File: config.mk
export PLATFORM = ihp-sg13g2
export DESIGN_NAME = nor_bank
export DESIGN_NICKNAME = d
export VERILOG_FILES = /design/src/rtl/nor_bank.sv
export SDC_FILE = /design/constraint.sdc
export NUM_CORES = 1
export LEC_CHECK = 0
export BUFFER_PORTS_ARGS = -buffer_cell sg13g2_buf_1
export CAP_MARGIN = 5
export CORE_MARGIN = 20
export CORE_UTILIZATION = 54
export CTS_CLUSTER_DIAMETER = 30
export DETAILED_ROUTE_END_ITERATION = 10
export PLACE_DENSITY = 0.81
export SLEW_MARGIN = 25
export SYNTH_ARGS = -nofsm -noshare
export SYNTH_HDL_FRONTEND = slang
export SYNTH_SLANG_ARGS = --single-unit
File: constraint.sdc
create_clock -name clk -period 0.8 [get_ports clk]
set_input_delay 0.08 -clock clk [delete_from_list [all_inputs] [get_ports clk]]
set_output_delay 0.08 -clock clk [all_outputs]
set_load 0.02 [all_outputs]
File: src/rtl/nor_bank.sv
// Bank of registered NOR channels: negedge sampling, posedge pipeline of
// configurable depth, and sticky per-channel oscillation detection on y.

module nor_bank_lane #(
    parameter int OSC_LIMIT = 16
) (
    input  logic clk,
    input  logic rst_n,
    input  logic adv,
    input  logic toggle,
    input  logic osc_clr,
    output logic osc
);
    localparam logic [7:0] LIMIT = 8'(OSC_LIMIT);

    logic [7:0] tc;
    logic [7:0] tc_next;
    logic       set;

    always_comb begin
        tc_next = 8'd0;
        if (toggle) tc_next = (tc >= LIMIT) ? LIMIT : tc + 8'd1;
    end

    // Reaching the limit on a toggling edge sets the flag, including when the
    // counter is already saturated, so a cleared flag re-arms on the next toggle.
    assign set = adv && toggle && (tc_next == LIMIT);

    always_ff @(posedge clk or negedge rst_n) begin
        if (!rst_n) begin
            tc  <= 8'd0;
            osc <= 1'b0;
        end else begin
            if (adv) tc <= tc_next;
            if (set) osc <= 1'b1;
            else if (osc_clr) osc <= 1'b0;
        end
    end
endmodule

module nor_bank #(
    parameter int               WIDTH     = 8,
    parameter int               FANIN     = 4,
    parameter int               LATENCY   = 1,
    parameter logic [WIDTH-1:0] IV        = {WIDTH{1'b0}},
    parameter int               OSC_LIMIT = 16
) (
    input  logic                   clk,
    input  logic                   rst_n,
    input  logic [WIDTH*FANIN-1:0] in,
    input  logic                   hold,
    input  logic                   osc_clr,
    output logic [WIDTH-1:0]       y,
    output logic [WIDTH-1:0]       osc
);
    if (WIDTH < 1 || WIDTH > 64 || FANIN < 1 || FANIN > 16 ||
        LATENCY < 1 || LATENCY > 8 || OSC_LIMIT < 2 || OSC_LIMIT > 255) begin : g_bad_param
        $error("nor_bank: parameter out of legal range");
    end

    logic [WIDTH-1:0]              nor_now;
    logic [WIDTH-1:0]              s;
    logic [WIDTH-1:0]              y_next;
    logic [WIDTH-1:0]              toggle;
    logic [LATENCY-1:0][WIDTH-1:0] stage;

    for (genvar i = 0; i < WIDTH; i++) begin : g_ch
        assign nor_now[i] = ~|in[i*FANIN +: FANIN];

        nor_bank_lane #(.OSC_LIMIT(OSC_LIMIT)) u_lane (
            .clk     (clk),
            .rst_n   (rst_n),
            .adv     (!hold),
            .toggle  (toggle[i]),
            .osc_clr (osc_clr),
            .osc     (osc[i])
        );
    end

    // Sample half a cycle ahead of the shift; hold deliberately does not gate it.
    always_ff @(negedge clk or negedge rst_n) begin
        if (!rst_n) s <= IV;
        else        s <= nor_now;
    end

    always_ff @(posedge clk or negedge rst_n) begin
        if (!rst_n) begin
            stage <= {LATENCY{IV}};
        end else if (!hold) begin
            stage[0] <= s;
            for (int j = 1; j < LATENCY; j++) stage[j] <= stage[j-1];
        end
    end

    // Value y takes on the next shift, used to detect a toggle before it lands.
    if (LATENCY == 1) begin : g_lat1
        assign y_next = s;
    end else begin : g_latn
        assign y_next = stage[LATENCY-2];
    end

    assign y      = stage[LATENCY-1];
    assign toggle = y_next ^ y;
endmodule
==> key figures, run 1 <==
Status
  • Status: finished with violations
  • Failing checks: max-fanout violations, negative setup slack

Final layout
  • Final net count: 422
  • Layout cell share with drive strength beyond 1: 0.185
  • Final Non-Filler Cells: 389
  • Area growth from synthesis to layout: 22.6%
  • Final instance area: 6580 um2
  • Ant. Diodes: 0
  • Fillcell total: 441
  • Post-route core utilization: 0.701

Route
  • Routed Antenna Nets: 0
  • Initial DRC count: between 90 and 100
  • Remaining routing DRC violations: 0
  • Avg WL per Cell: 23.1 um
  • Via/cell ratio: ~5.8
  • TritonRoute pass-1 iters: 4
  • Drt total wl: 9000 um
  • Via count: 2238

Place
  • GPL Wtd Cong: 0.625
  • Post-DP HPWL: 6660 um
  • I/O Buffers: 51
  • Placed cell areas: 5950 um2
  • Placed cells: 356

Logic synthesis
  • Seq cells post-synth: 64
  • Top cells by area, synth: dfrbpq_1 (58%), xor2_1 (5.1%), a21oi_1 (4.1%)
  • Largest area contributor in the netlist: dfrbpq_1
  • Post-synthesis cell type count: 23
  • Post-Syn Nets: 320
  • Synth cell count leaders: dfrbpq_1 (64), a21oi_1 (24), o21ai_1 (24)
  • Synth warn: 1
  • Most frequent cell after synthesis: dfrbpq_1
  • Mapped Cells: approximately 280
  • Prevailing post-synth register cell: dfrbpq_1
  • Seq/Total Area, Yosys: 0.584
  • Avg Cell Area, Syn: ~19 um2
  • Synth top area share: 0.584
  • Synthesized area: 5370 um2

STA
  • Total negative slack: -12.90 ns
  • Final hold viol count: 0
  • Slew Viols, Final: 0
  • Final WS setup: -0.303 ns
  • Final Skew: approximately 0.012 ns
  • Least-Margin Pin Slew: around 0.22 ns
  • Setup-failing EPs final: 56
  • Max-fanout violation count: 1
  • Unrepaired setup endpoints after global routing: yes
  • Relative slew slack: 0.914

Clock network
  • Clock tree buffer depth: 2
  • CTS Sinks: 64
  • CTS tree: done
  • Num CTS Buffers: 17
  • Htree depth: 4
  • Clk root buf: buf_4
  • Clock Latency Late Sink: 0.33 ns
  • Worst-path clk slew: 0.03 ns

Power
  • Worst VDD drop: 9560 uV
  • P_int: 6.24 mW
  • P_sw: around 1.2 mW
  • Power Density: between 1000 and 1500 nW/um2
  • Seq pwr share: 0.607
  • Net Sw Frac: 0.159
  • Logic pwr share: 0.051
  • Clock share of power: 0.342
  • Lkg Pwr: 215 nW

Critical path
  • Critical path class: reg -> reg
  • Worst setup path endpoint: g_ch[7].u_lane.tc[0]$_DFFE_PN0N_
  • RR Startpoint: s[7]$_DFF_NN0_
  • Crit path max fanout: 3
  • Reg2reg setup slack: -0.30 ns
  • Worst path required time: 1.00 ns
  • Critical Path Source Type: register
  • Crit. Startpoint: s[7]$_DFF_NN0_
  • RR Endpoint: g_ch[7].u_lane.tc[0]$_DFFE_PN0N_
  • Critical Path AT: 1.31 ns
  • Cells on worst reg2reg path: 3
  • Crit. End Element: register

Floorplanning
  • FP Rows: 25
  • Ports: 52
  • Die H: ~140 um
  • Core Box Area: 9390 um2
  • Initial core utilization: 0.572
  • Die area: roughly 20000 um2
  • Tapcells: 0
  • Die Wd: approximately 140 um

Job
  • Max-cap violations: 0

Min path
  • Hold Crit Class: in -> async

Global routing
  • Number of global-route vias before repair: 2276
  • Global route total overflow: 0
  • Wire length of the first global-routing pass: 14100 um
  • Gr usage total: 0.0655
  • Largest net degree at the start of global routing: 17
  • Antenna violations before repair: 0
flip-flops by register name (all words and copies together) (netlist names):
| register | flops |
|---|---|
| g_ch.u_lane.tc | 40 |
| y | 8 |
| g_ch.u_lane.osc | 8 |
| s | 8 |
worst min-delay path by stage:
stage                                   startpoint                        endpoint  slack (ns)  depth (start not counted)
detailed placement  g_ch[7].u_lane.osc$_DFFE_PN0P_  g_ch[7].u_lane.osc$_DFFE_PN0P_        0.28                          2
global route                                 rst_n  g_ch[0].u_lane.osc$_DFFE_PN0P_        0.07                          2
finish                                       rst_n  g_ch[0].u_lane.osc$_DFFE_PN0P_        0.09                          2
global placement    g_ch[7].u_lane.osc$_DFFE_PN0P_  g_ch[7].u_lane.osc$_DFFE_PN0P_        0.28                          2
floorplan                                    rst_n  g_ch[0].u_lane.osc$_DFFE_PN0P_        0.18                          0
CTS                                          rst_n  g_ch[0].u_lane.osc$_DFFE_PN0P_        0.08                          2
layout make-up:
cell class | instances | area [um2] | area share
Clock inverter | 8 | 43.5 | 0.00662
Multi-Input combinational cell | 194 | 2120 | 0.323
Clock buffer | 22 | 428 | 0.0651
Sequential cell | 64 | 3150 | 0.478
Inverter | 10 | 54.4 | 0.00827
Timing Repair Buffer | 91 | 780 | 0.119
per-stage QoR:
step	total power, mW	hold slack, ns	setup WS (ns)
after global routing	7.64	0.0677	-0.354
after global placement	4.93	0.278	-0.294
after detailed placement	4.94	0.280	-0.330
after floorplan	4.76	0.177	-0.209
final	7.42	0.0856	-0.303
after CTS	7.46	0.0834	-0.298
placed cells by master (no fill, tap or decap), types with 10 or more instances in the layout:
cell,synthesis,layout
o21ai_1,24,24
a21oi_2,0,15
nand2b_1,16,16
xor2_1,19,19
dfrbpq_1,64,57
buf_2,3,13
buf_1,8,76
nand2_1,17,17
inv_1,11,18
buf_8,2,21
nor2_1,19,10
worst max-delay path: stages (launching register included):
cell and delay [ns]:
dfrbpq_2 0.19, xor2_1 0.14, nand2b_1 0.14, o21ai_1 0.10
routing by layer:
layer   routed length, um  vias up  track usage
Metal1                  -     1213            -
Metal2               4840     1003        0.166
Metal3               4060       22        0.103
Metal4                 96        0            0
Metal5                  0        -            0
power groups by stage:
stage | Clock, mW | Combinational [mW] | Sequential, mW
final | 2.54 | 0.377 | 4.51
after global routing | 2.72 | 0.412 | 4.51
after CTS | 2.58 | 0.370 | 4.50
after detailed placement | 0.0478 | 0.351 | 4.54
after global placement | 0.0478 | 0.342 | 4.54
after floorplan | 0.0478 | 0.179 | 4.54
cells by family (layout without fill, tap and decap cells):
| family | count (synthesis) | after routing | share of synthesized area |
|---|---|---|---|
| DFF | 64 | 64 | 0.584 |
| buffers and inverters | 26 | 131 | 0.0412 |
| muxes | 8 | 8 | 0.0270 |
| and+or+nand+nor | 114 | 114 | 0.201 |
| xor gates and xnor gates | 24 | 24 | 0.0649 |
| AOI/OAI and AO/OA | 48 | 48 | 0.0811 |
timing repair:
item,CTS,global route
resized for setup,18,19
setup buffers,4,1
pin swaps,24,13
setup endpoints to repair,55,62
hold buffers,0,0
Power figures use the tool's default switching activity.
==> inputs of run 2 (changes only) <==
Settings changed: CORE_UTILIZATION 54 to 55, CTS_BUF_LIST from default to sg13g2_buf_4, PLACE_DENSITY 0.81 to 0.82.
==> run 2 against run 1 <==
The run still ends with max-fanout violations, negative setup slack unresolved. Hold slack improved by 0.088 ns. Cell count is 1.0% higher. Worst setup slack gained 0.0051 ns. Critical endpoint is now g_ch[0].u_lane.tc[0]$_DFFE_PN0N_. Largest cell class unchanged.
==> key figures, run 2 (synthesis results as in run 1) <==
Clock network
  • Num CTS Buffers: 17 (unchanged)
  • Clock tree buffer depth: 2 (unchanged)
  • CTS Sinks: 64 (unchanged)
  • Htree depth: 4 (unchanged)
  • Cts hold-fix bufs: 0 (unchanged)
  • Clk root buf: buf_4
  • Worst-path clk slew: 0.04 ns (about the same)
  • Clock Latency Late Sink: 0.28 ns (-0.05 ns)
  • CTS tree: done

Route
  • Metal2 WL: 5100 um (+5.2%)
  • WL Metal4: 257 um (+170%)
  • Drt total wl: 9210 um (+2.4%)
  • Routed Antenna Nets: 0 (unchanged)
  • Avg WL per Cell: 23.4 um (+1.3%)
  • TritonRoute pass-1 iters: 4 (unchanged)
  • Metal3 WL: 3860 um (-5.0%)
  • Via/cell ratio: 5.87 (+2.1%)
  • Remaining routing DRC violations: 0 (unchanged)
  • Initial DRC count: 118 (+27%)
  • Via count: 2308 (+3.1%)

Final layout
  • Fillcell total: 416 (-5.7%)
  • Area growth from synthesis to layout: 19.2%
  • Final Non-Filler Cells: 393 (+1.0%)
  • Ant. Diodes: 0 (unchanged)
  • Biggest register: g_ch.u_lane.tc
  • Final instance area: 6400 um2 (-2.8%)
  • Post-route core utilization: 0.688 (-0.0129)
  • Final net count: 424 (+0.47%)
  • Most frequent cells in the layout: buf_1 (79), dfrbpq_1 (59), inv_1 (25)
  • Commonest non-fill, non-tap cell in the layout: buf_1
  • Layout cell share with drive strength beyond 1: 0.163 (-0.0222)
  • Number of flip-flops in the largest register: 40 (unchanged)

Job
  • Max-cap violations: 0 (unchanged)

Critical path
  • Worst setup path endpoint: g_ch[0].u_lane.tc[0]$_DFFE_PN0N_
  • Crit. Startpoint: s[0]$_DFF_NN0_
  • RR Endpoint: g_ch[0].u_lane.tc[0]$_DFFE_PN0N_
  • Cells on worst reg2reg path: 3 (unchanged)
  • Worst path required time: 0.95 ns (-0.05 ns)
  • Crit path max fanout: 3 (unchanged)
  • Reg2reg setup slack: -0.30 ns (about the same)
  • Crit. End Element: register
  • Critical path class: reg -> reg
  • RR Startpoint: s[0]$_DFF_NN0_
  • Critical Path Source Type: register
  • Critical Path AT: 1.25 ns (-0.06 ns)

Global routing
  • Number of global-route vias before repair: 2327 (+2.2%)
  • Gr usage total: 0.0682 (+0.00270)
  • Antenna violations before repair: 0 (unchanged)
  • Largest net degree at the start of global routing: 17 (unchanged)
  • Global route total overflow: 0 (unchanged)
  • Wire length of the first global-routing pass: 14600 um (+3.1%)

Floorplanning
  • Core Box Area: 9300 um2 (-0.97%)
  • Tapcells: 0 (unchanged)
  • Die Wd: 139 um (-0.65%)
  • Die H: 139 um (-0.65%)
  • Initial core utilization: 0.577 (+0.00558)
  • Ports: 52 (unchanged)
  • Die area: 19300 um2 (-1.3%)
  • FP Rows: 25 (unchanged)

STA
  • Final WS setup: -0.298 ns (+0.00514 ns)
  • Relative slew slack: 0.916 (+0.00218)
  • Least-Margin Pin Slew: 0.211 ns (-0.00546 ns)
  • Slew Viols, Final: 0 (unchanged)
  • Unrepaired setup endpoints after global routing: yes
  • Setup-failing EPs final: 55 (-1.8%)
  • Final hold viol count: 0 (unchanged)
  • Max-fanout violation count: 1 (unchanged)
  • Final Skew: 0.0234 ns (+0.0117 ns)

Status
  • Failing checks: max-fanout violations, negative setup slack
  • Status: finished with violations

Power
  • Logic pwr share: 0.057 (+0.006)
  • Seq pwr share: 0.692 (+0.085)
  • Clock share of power: 0.250 (-0.092)
  • Power Density: 1020 nW/um2 (-10%)
  • Worst VDD drop: 11000 uV (+15%)
  • Lkg Pwr: 219 nW (+2.2%)
  • P_sw: 1.05 mW (-11%)
  • Net Sw Frac: 0.161 (+0.00212)
  • Total power: 6.49 mW (-13%)
  • P_int: 5.45 mW (-13%)

Place
  • Placed cell areas: 5890 um2 (-0.95%)
  • GPL Wtd Cong: 0.567 (-9.2%)
  • I/O Buffers: 51 (unchanged)
  • Post-DP HPWL: 7080 um (+6.2%)
  • Placed cells: 356 (unchanged)

Min path
  • Hold Crit Class: in -> reg
==> run 2: cell count changes in the layout (fill, tap and decap cells not counted) <==
cell	delta
a21oi_2	-1
buf_8	-19
dfrbpq_1	+2
nor2_2	+1
buf_4	+17
dfrbpq_2	-2
nor2_1	-1
a21oi_1	+1
buf_1	+3
inv_1	+7
buf_2	-4
==> run 2: worst min path at each step <==
stage                                    from                          endpoint  slack [ns]  cells after the start
2_1_floorplan                           rst_n    g_ch[0].u_lane.osc$_DFFE_PN0P_        0.18                      0
3_3_place_gp   g_ch[6].u_lane.osc$_DFFE_PN0P_    g_ch[6].u_lane.osc$_DFFE_PN0P_        0.28                      2
3_5_place_dp   g_ch[6].u_lane.osc$_DFFE_PN0P_    g_ch[6].u_lane.osc$_DFFE_PN0P_        0.28                      2
4_1_cts                               osc_clr    g_ch[5].u_lane.osc$_DFFE_PN0P_        0.17                      3
5_1_grt                                 rst_n  g_ch[7].u_lane.tc[3]$_DFFE_PN0N_        0.18                      2
6_report                              osc_clr    g_ch[5].u_lane.osc$_DFFE_PN0P_        0.17                      3
==> run 2: worst max-delay path, stage by stage (launching register included) <==
cell and delay [ns]:
dfrbpq_2 0.19, xor2_1 0.19, nand2b_1 0.12, o21ai_1 0.10
==> run 2: per-layer routing <==
layer / global-route usage / part of all wire / vias up
Metal1: - / - / 1221
Metal2: 0.182 / 0.55 / 1037
Metal3: 0.101 / 0.42 / 50
Metal4: 0 / 0.028 / 0
Metal5: 0 / 0 / -
==> run 2: what timing repair did <==
item | 4_1_cts | 5_1_grt
resized for setup | 11 | 21
pin swaps | 24 | 12
setup endpoints to repair | 54 | 56
setup buffers | 4 | 2
==> run 2: stage by stage <==
step / hold slack, ns / setup WS, ns / setup TNS, ns
final: 0.173 / -0.298 / -12.25
after global routing: 0.176 / -0.344 / -14.42
after CTS: 0.165 / -0.265 / -11.55
after detailed placement: 0.281 / -0.281 / -13.17
after global placement: 0.279 / -0.254 / -12.01
after floorplan: 0.177 / -0.209 / -9.00
==> run 2: layout make-up <==
type                            instances  area [um2]  area share
Sequential cell                        64        3140       0.492
Multi-Input combinational cell        194        2120       0.332
Timing Repair Buffer                   93         746       0.117
Clock buffer                           17         247      0.0386
Clock inverter                         15        81.6      0.0128
Inverter                               10        54.4     0.00851
==> run 2: power groups by stage <==
stage,combinational [mW],sequential [mW],clock (mW)
after floorplan,0.179,4.54,0.0478
final,0.373,4.50,1.62
after CTS,0.353,4.49,1.63
after global routing,0.405,4.50,1.77
after global placement,0.326,4.54,0.0478
after detailed placement,0.338,4.54,0.0478
==> inputs of run 3 (changes only) <==
Settings changed: ABC_AREA from default to 1.
==> run 3 against run 2 <==
Sequential cell count did not move. Critical endpoint is now g_ch[0].u_lane.tc[3]$_DFFE_PN0N_. Clock skew grew 0.00054 ns. The flow still finishes with violations (max-fanout violations, negative setup slack). Cell area rose by 6.1%. Global-route usage grew 0.28 points.
==> key figures, run 3 <==
Power
  • Seq pwr share: 0.688 (-0.004)
  • P_int: 5.44 mW (about the same)
  • Logic pwr share: 0.060 (+0.003)
  • Lkg Pwr: 231 nW (+5.2%)
  • Net Sw Frac: 0.166 (+0.00450)
  • Total power: 6.53 mW (+0.48%)
  • Worst VDD drop: 11000 uV (-0.46%)
  • P_sw: 1.08 mW (+3.3%)
  • Power Density: 962 nW/um2 (-5.3%)
  • Clock share of power: 0.251 (about the same)

STA
  • Setup-failing EPs final: 56 (+1.8%)
  • Least-Margin Pin Slew: 0.262 ns (+0.0507 ns)
  • Final WS setup: -0.266 ns (+0.0322 ns)
  • Max-fanout violation count: 1 (unchanged)
  • Final Skew: 0.0240 ns (+0.000543 ns)
  • Unrepaired setup endpoints after global routing: yes
  • Relative slew slack: 0.896 (-0.0202)
  • Final hold viol count: 0 (unchanged)
  • Slew Viols, Final: 0 (unchanged)

Floorplanning
  • Die area: 19900 um2 (+3.5%)
  • Die H: 141 um (+1.7%)
  • Core Box Area: 9910 um2 (+6.5%)
  • Tapcells: 0 (unchanged)
  • Initial core utilization: 0.568 (-0.00904)
  • Ports: 52 (unchanged)
  • Die Wd: 141 um (+1.7%)
  • FP Rows: 26 (+4.0%)

Logic synthesis
  • Synth cell count leaders: nand2_1 (110), dfrbpq_1 (64), inv_1 (47)
  • Prevailing post-synth register cell: dfrbpq_1
  • Avg Cell Area, Syn: 15.2 um2 (-20%)
  • Seq/Total Area, Yosys: 0.557 (-0.0271)
  • Synth warn: 1 (unchanged)
  • Mapped Cells: 370 (+30%)
  • Seq cells post-synth: 64 (unchanged)
  • Synth top area share: 0.557 (-0.0271)
  • Most frequent cell after synthesis: nand2_1
  • Top cells by area, synth: dfrbpq_1 (56%), nand2_1 (14%), nor2_1 (5.3%)
  • Synthesized area: 5630 um2 (+4.9%)
  • Post-Syn Nets: 406 (+27%)
  • Largest area contributor in the netlist: dfrbpq_1
  • Post-synthesis cell type count: 18 (-22%)

Critical path
  • Crit path max fanout: 3 (unchanged)
  • Worst path required time: 0.97 ns (+0.02 ns)
  • Crit path largest cell delay: 0.18 ns (about the same)
  • Critical path class: reg -> reg
  • CP max-delay cell: dfrbpq_1
  • CP Cell Sequence: xor2_1 > nand2_1 > nand2_2 > nor2b_2
  • Critical Path AT: 1.23 ns (-0.02 ns)
  • Crit. End Element: register
  • Cells on worst reg2reg path: 4 (+1)
  • Critical Path Source Type: register

Route
  • Via/cell ratio: 5.28 (-10%)
  • Initial DRC count: 154 (+31%)
  • Remaining routing DRC violations: 0 (unchanged)
  • WL Metal4: 59 um (-77%)
  • Via count: 2549 (+10%)
  • Metal2 WL: 6010 um (+18%)
  • TritonRoute pass-1 iters: 4 (unchanged)
  • Metal3 WL: 3790 um (-1.7%)
  • Avg WL per Cell: 20.4 um (-13%)
  • Drt total wl: 9870 um (+7.1%)
  • Routed Antenna Nets: 0 (unchanged)

Clock network
  • CTS Sinks: 64 (unchanged)
  • Cts hold-fix bufs: 0 (unchanged)
  • CTS tree: done
  • Htree depth: 4 (unchanged)
  • Clock Latency Late Sink: 0.29 ns (about the same)
  • Clk root buf: buf_4
  • Num CTS Buffers: 17 (unchanged)
  • Clock tree buffer depth: 2 (unchanged)
  • Worst-path clk slew: 0.04 ns (about the same)

Final layout
  • Final net count: 513 (+21%)
  • Ant. Diodes: 0 (unchanged)
  • Biggest register: g_ch.u_lane.tc
  • Commonest non-fill, non-tap cell in the layout: nand2_1
  • Post-route core utilization: 0.685 (-0.00282)
  • Most frequent cells in the layout: nand2_1 (93), buf_1 (78), dfrbpq_1 (57)
  • Number of flip-flops in the largest register: 40 (unchanged)
  • Area growth from synthesis to layout: 20.6%
  • Final instance area: 6790 um2 (+6.1%)
  • Layout cell share with drive strength beyond 1: 0.188 (+0.0256)
  • Final Non-Filler Cells: 483 (+23%)

Place
  • Placed cell areas: 6330 um2 (+7.4%)
  • I/O Buffers: 51 (unchanged)
  • GPL Wtd Cong: 0.550 (-3.1%)
  • Placed cells: 451 (+27%)
  • Post-DP HPWL: 7580 um (+7.0%)

Min path
  • Hold Path Cell Cnt: 4 (+1)
  • Hold Crit Class: in -> reg

Global routing
  • Global route total overflow: 0 (unchanged)
  • Antenna violations before repair: 0 (unchanged)
  • Number of global-route vias before repair: 2529 (+8.7%)
  • Wire length of the first global-routing pass: 15400 um (+5.8%)
  • Largest net degree at the start of global routing: 17 (unchanged)
  • Gr usage total: 0.0709 (+0.00277)

Status
  • Status: finished with violations
  • Failing checks: max-fanout violations, negative setup slack

Job
  • Max-cap violations: 0 (unchanged)
==> run 3: changes by cell type after synthesis, moves of 16 or more <==
| cell | delta |
|---|---|
| nand3_1 | +22 |
| a21oi_1 | -17 |
| nor2_1 | +22 |
| xor2_1 | -16 |
| inv_1 | +36 |
| nand2_1 | +93 |
==> run 3: layer usage <==
layer,GRT usage,part of all wire,up-vias
Metal3,0.0968,0.38,19
Metal4,0,0.0060,0
Metal5,0,0,-
Metal1,-,-,1416
Metal2,0.200,0.61,1114
==> run 3: final timing paths <==
check	startpoint	to	slack, ns
min in group asynchronous	rst_n	y[7]$_DFFE_PN0N_	0.19
hold reg to reg	g_ch[1].u_lane.osc$_DFFE_PN0P_	g_ch[1].u_lane.osc$_DFFE_PN0P_	0.29
setup / recovery	s[0]$_DFF_NN0_	g_ch[0].u_lane.tc[3]$_DFFE_PN0N_	-0.27
max in group asynchronous	rst_n	s[6]$_DFF_NN0_	0.15
setup reg to reg	s[0]$_DFF_NN0_	g_ch[0].u_lane.tc[3]$_DFFE_PN0N_	-0.27
hold / removal	osc_clr	g_ch[1].u_lane.osc$_DFFE_PN0P_	0.16
==> run 3: logic make-up (layout without fill, tap and decap cells) <==
family | count (synthesis) | in the layout | synth area share
buf+inv | 64 | 177 | 0.0767
mux | 3 | 3 | 0.00967
flops | 64 | 64 | 0.557
simple gates | 204 | 204 | 0.284
compound gates | 18 | 18 | 0.0290
xor+xnor | 17 | 17 | 0.0438
==> run 3: metrics by stage <==
step	worst slack [ns]	hold slack [ns]	setup TNS, ns
2_1_floorplan	-0.211	0.177	-7.41
3_3_place_gp	-0.232	0.277	-11.71
3_5_place_dp	-0.271	0.283	-12.52
4_1_cts	-0.250	0.151	-9.94
5_1_grt	-0.315	0.141	-12.26
6_report	-0.266	0.158	-10.35
==> run 3: final cells by class <==
class | instances | area, um2
fill | 488 | 3120
clock buffer | 17 | 247
sequential | 64 | 3150
clock inverter | 16 | 87.1
multi-input combinational | 242 | 2200
timing repair buffer | 97 | 816
inverter | 47 | 288
==> run 3: critical path, delay by kind of cell, from the launching register on <==
family / cells / cell delay, ns
flip-flops: 1 / 0.18
XOR/XNOR: 1 / 0.16
AND/OR/NAND/NOR: 3 / 0.23
==> run 3: power groups by stage <==
| stage | clock, mW | combinational [mW] | sequential (mW) |
|---|---|---|---|
| 2_1_floorplan | 0.0479 | 0.177 | 4.54 |
| 5_1_grt | 1.84 | 0.433 | 4.49 |
| 3_5_place_dp | 0.0479 | 0.361 | 4.54 |
| 3_3_place_gp | 0.0479 | 0.349 | 4.53 |
| 6_report | 1.64 | 0.394 | 4.49 |
| 4_1_cts | 1.67 | 0.374 | 4.49 |
==> run 3: timing repair <==
| item | CTS | global route |
|---|---|---|
| pin swaps | 4 | 16 |
| endpoints found under the setup margin | 56 | 59 |
| resized for setup | 13 | 29 |
| setup buffers | 3 | 1 |
| hold endpoints to repair | 0 | 0 |
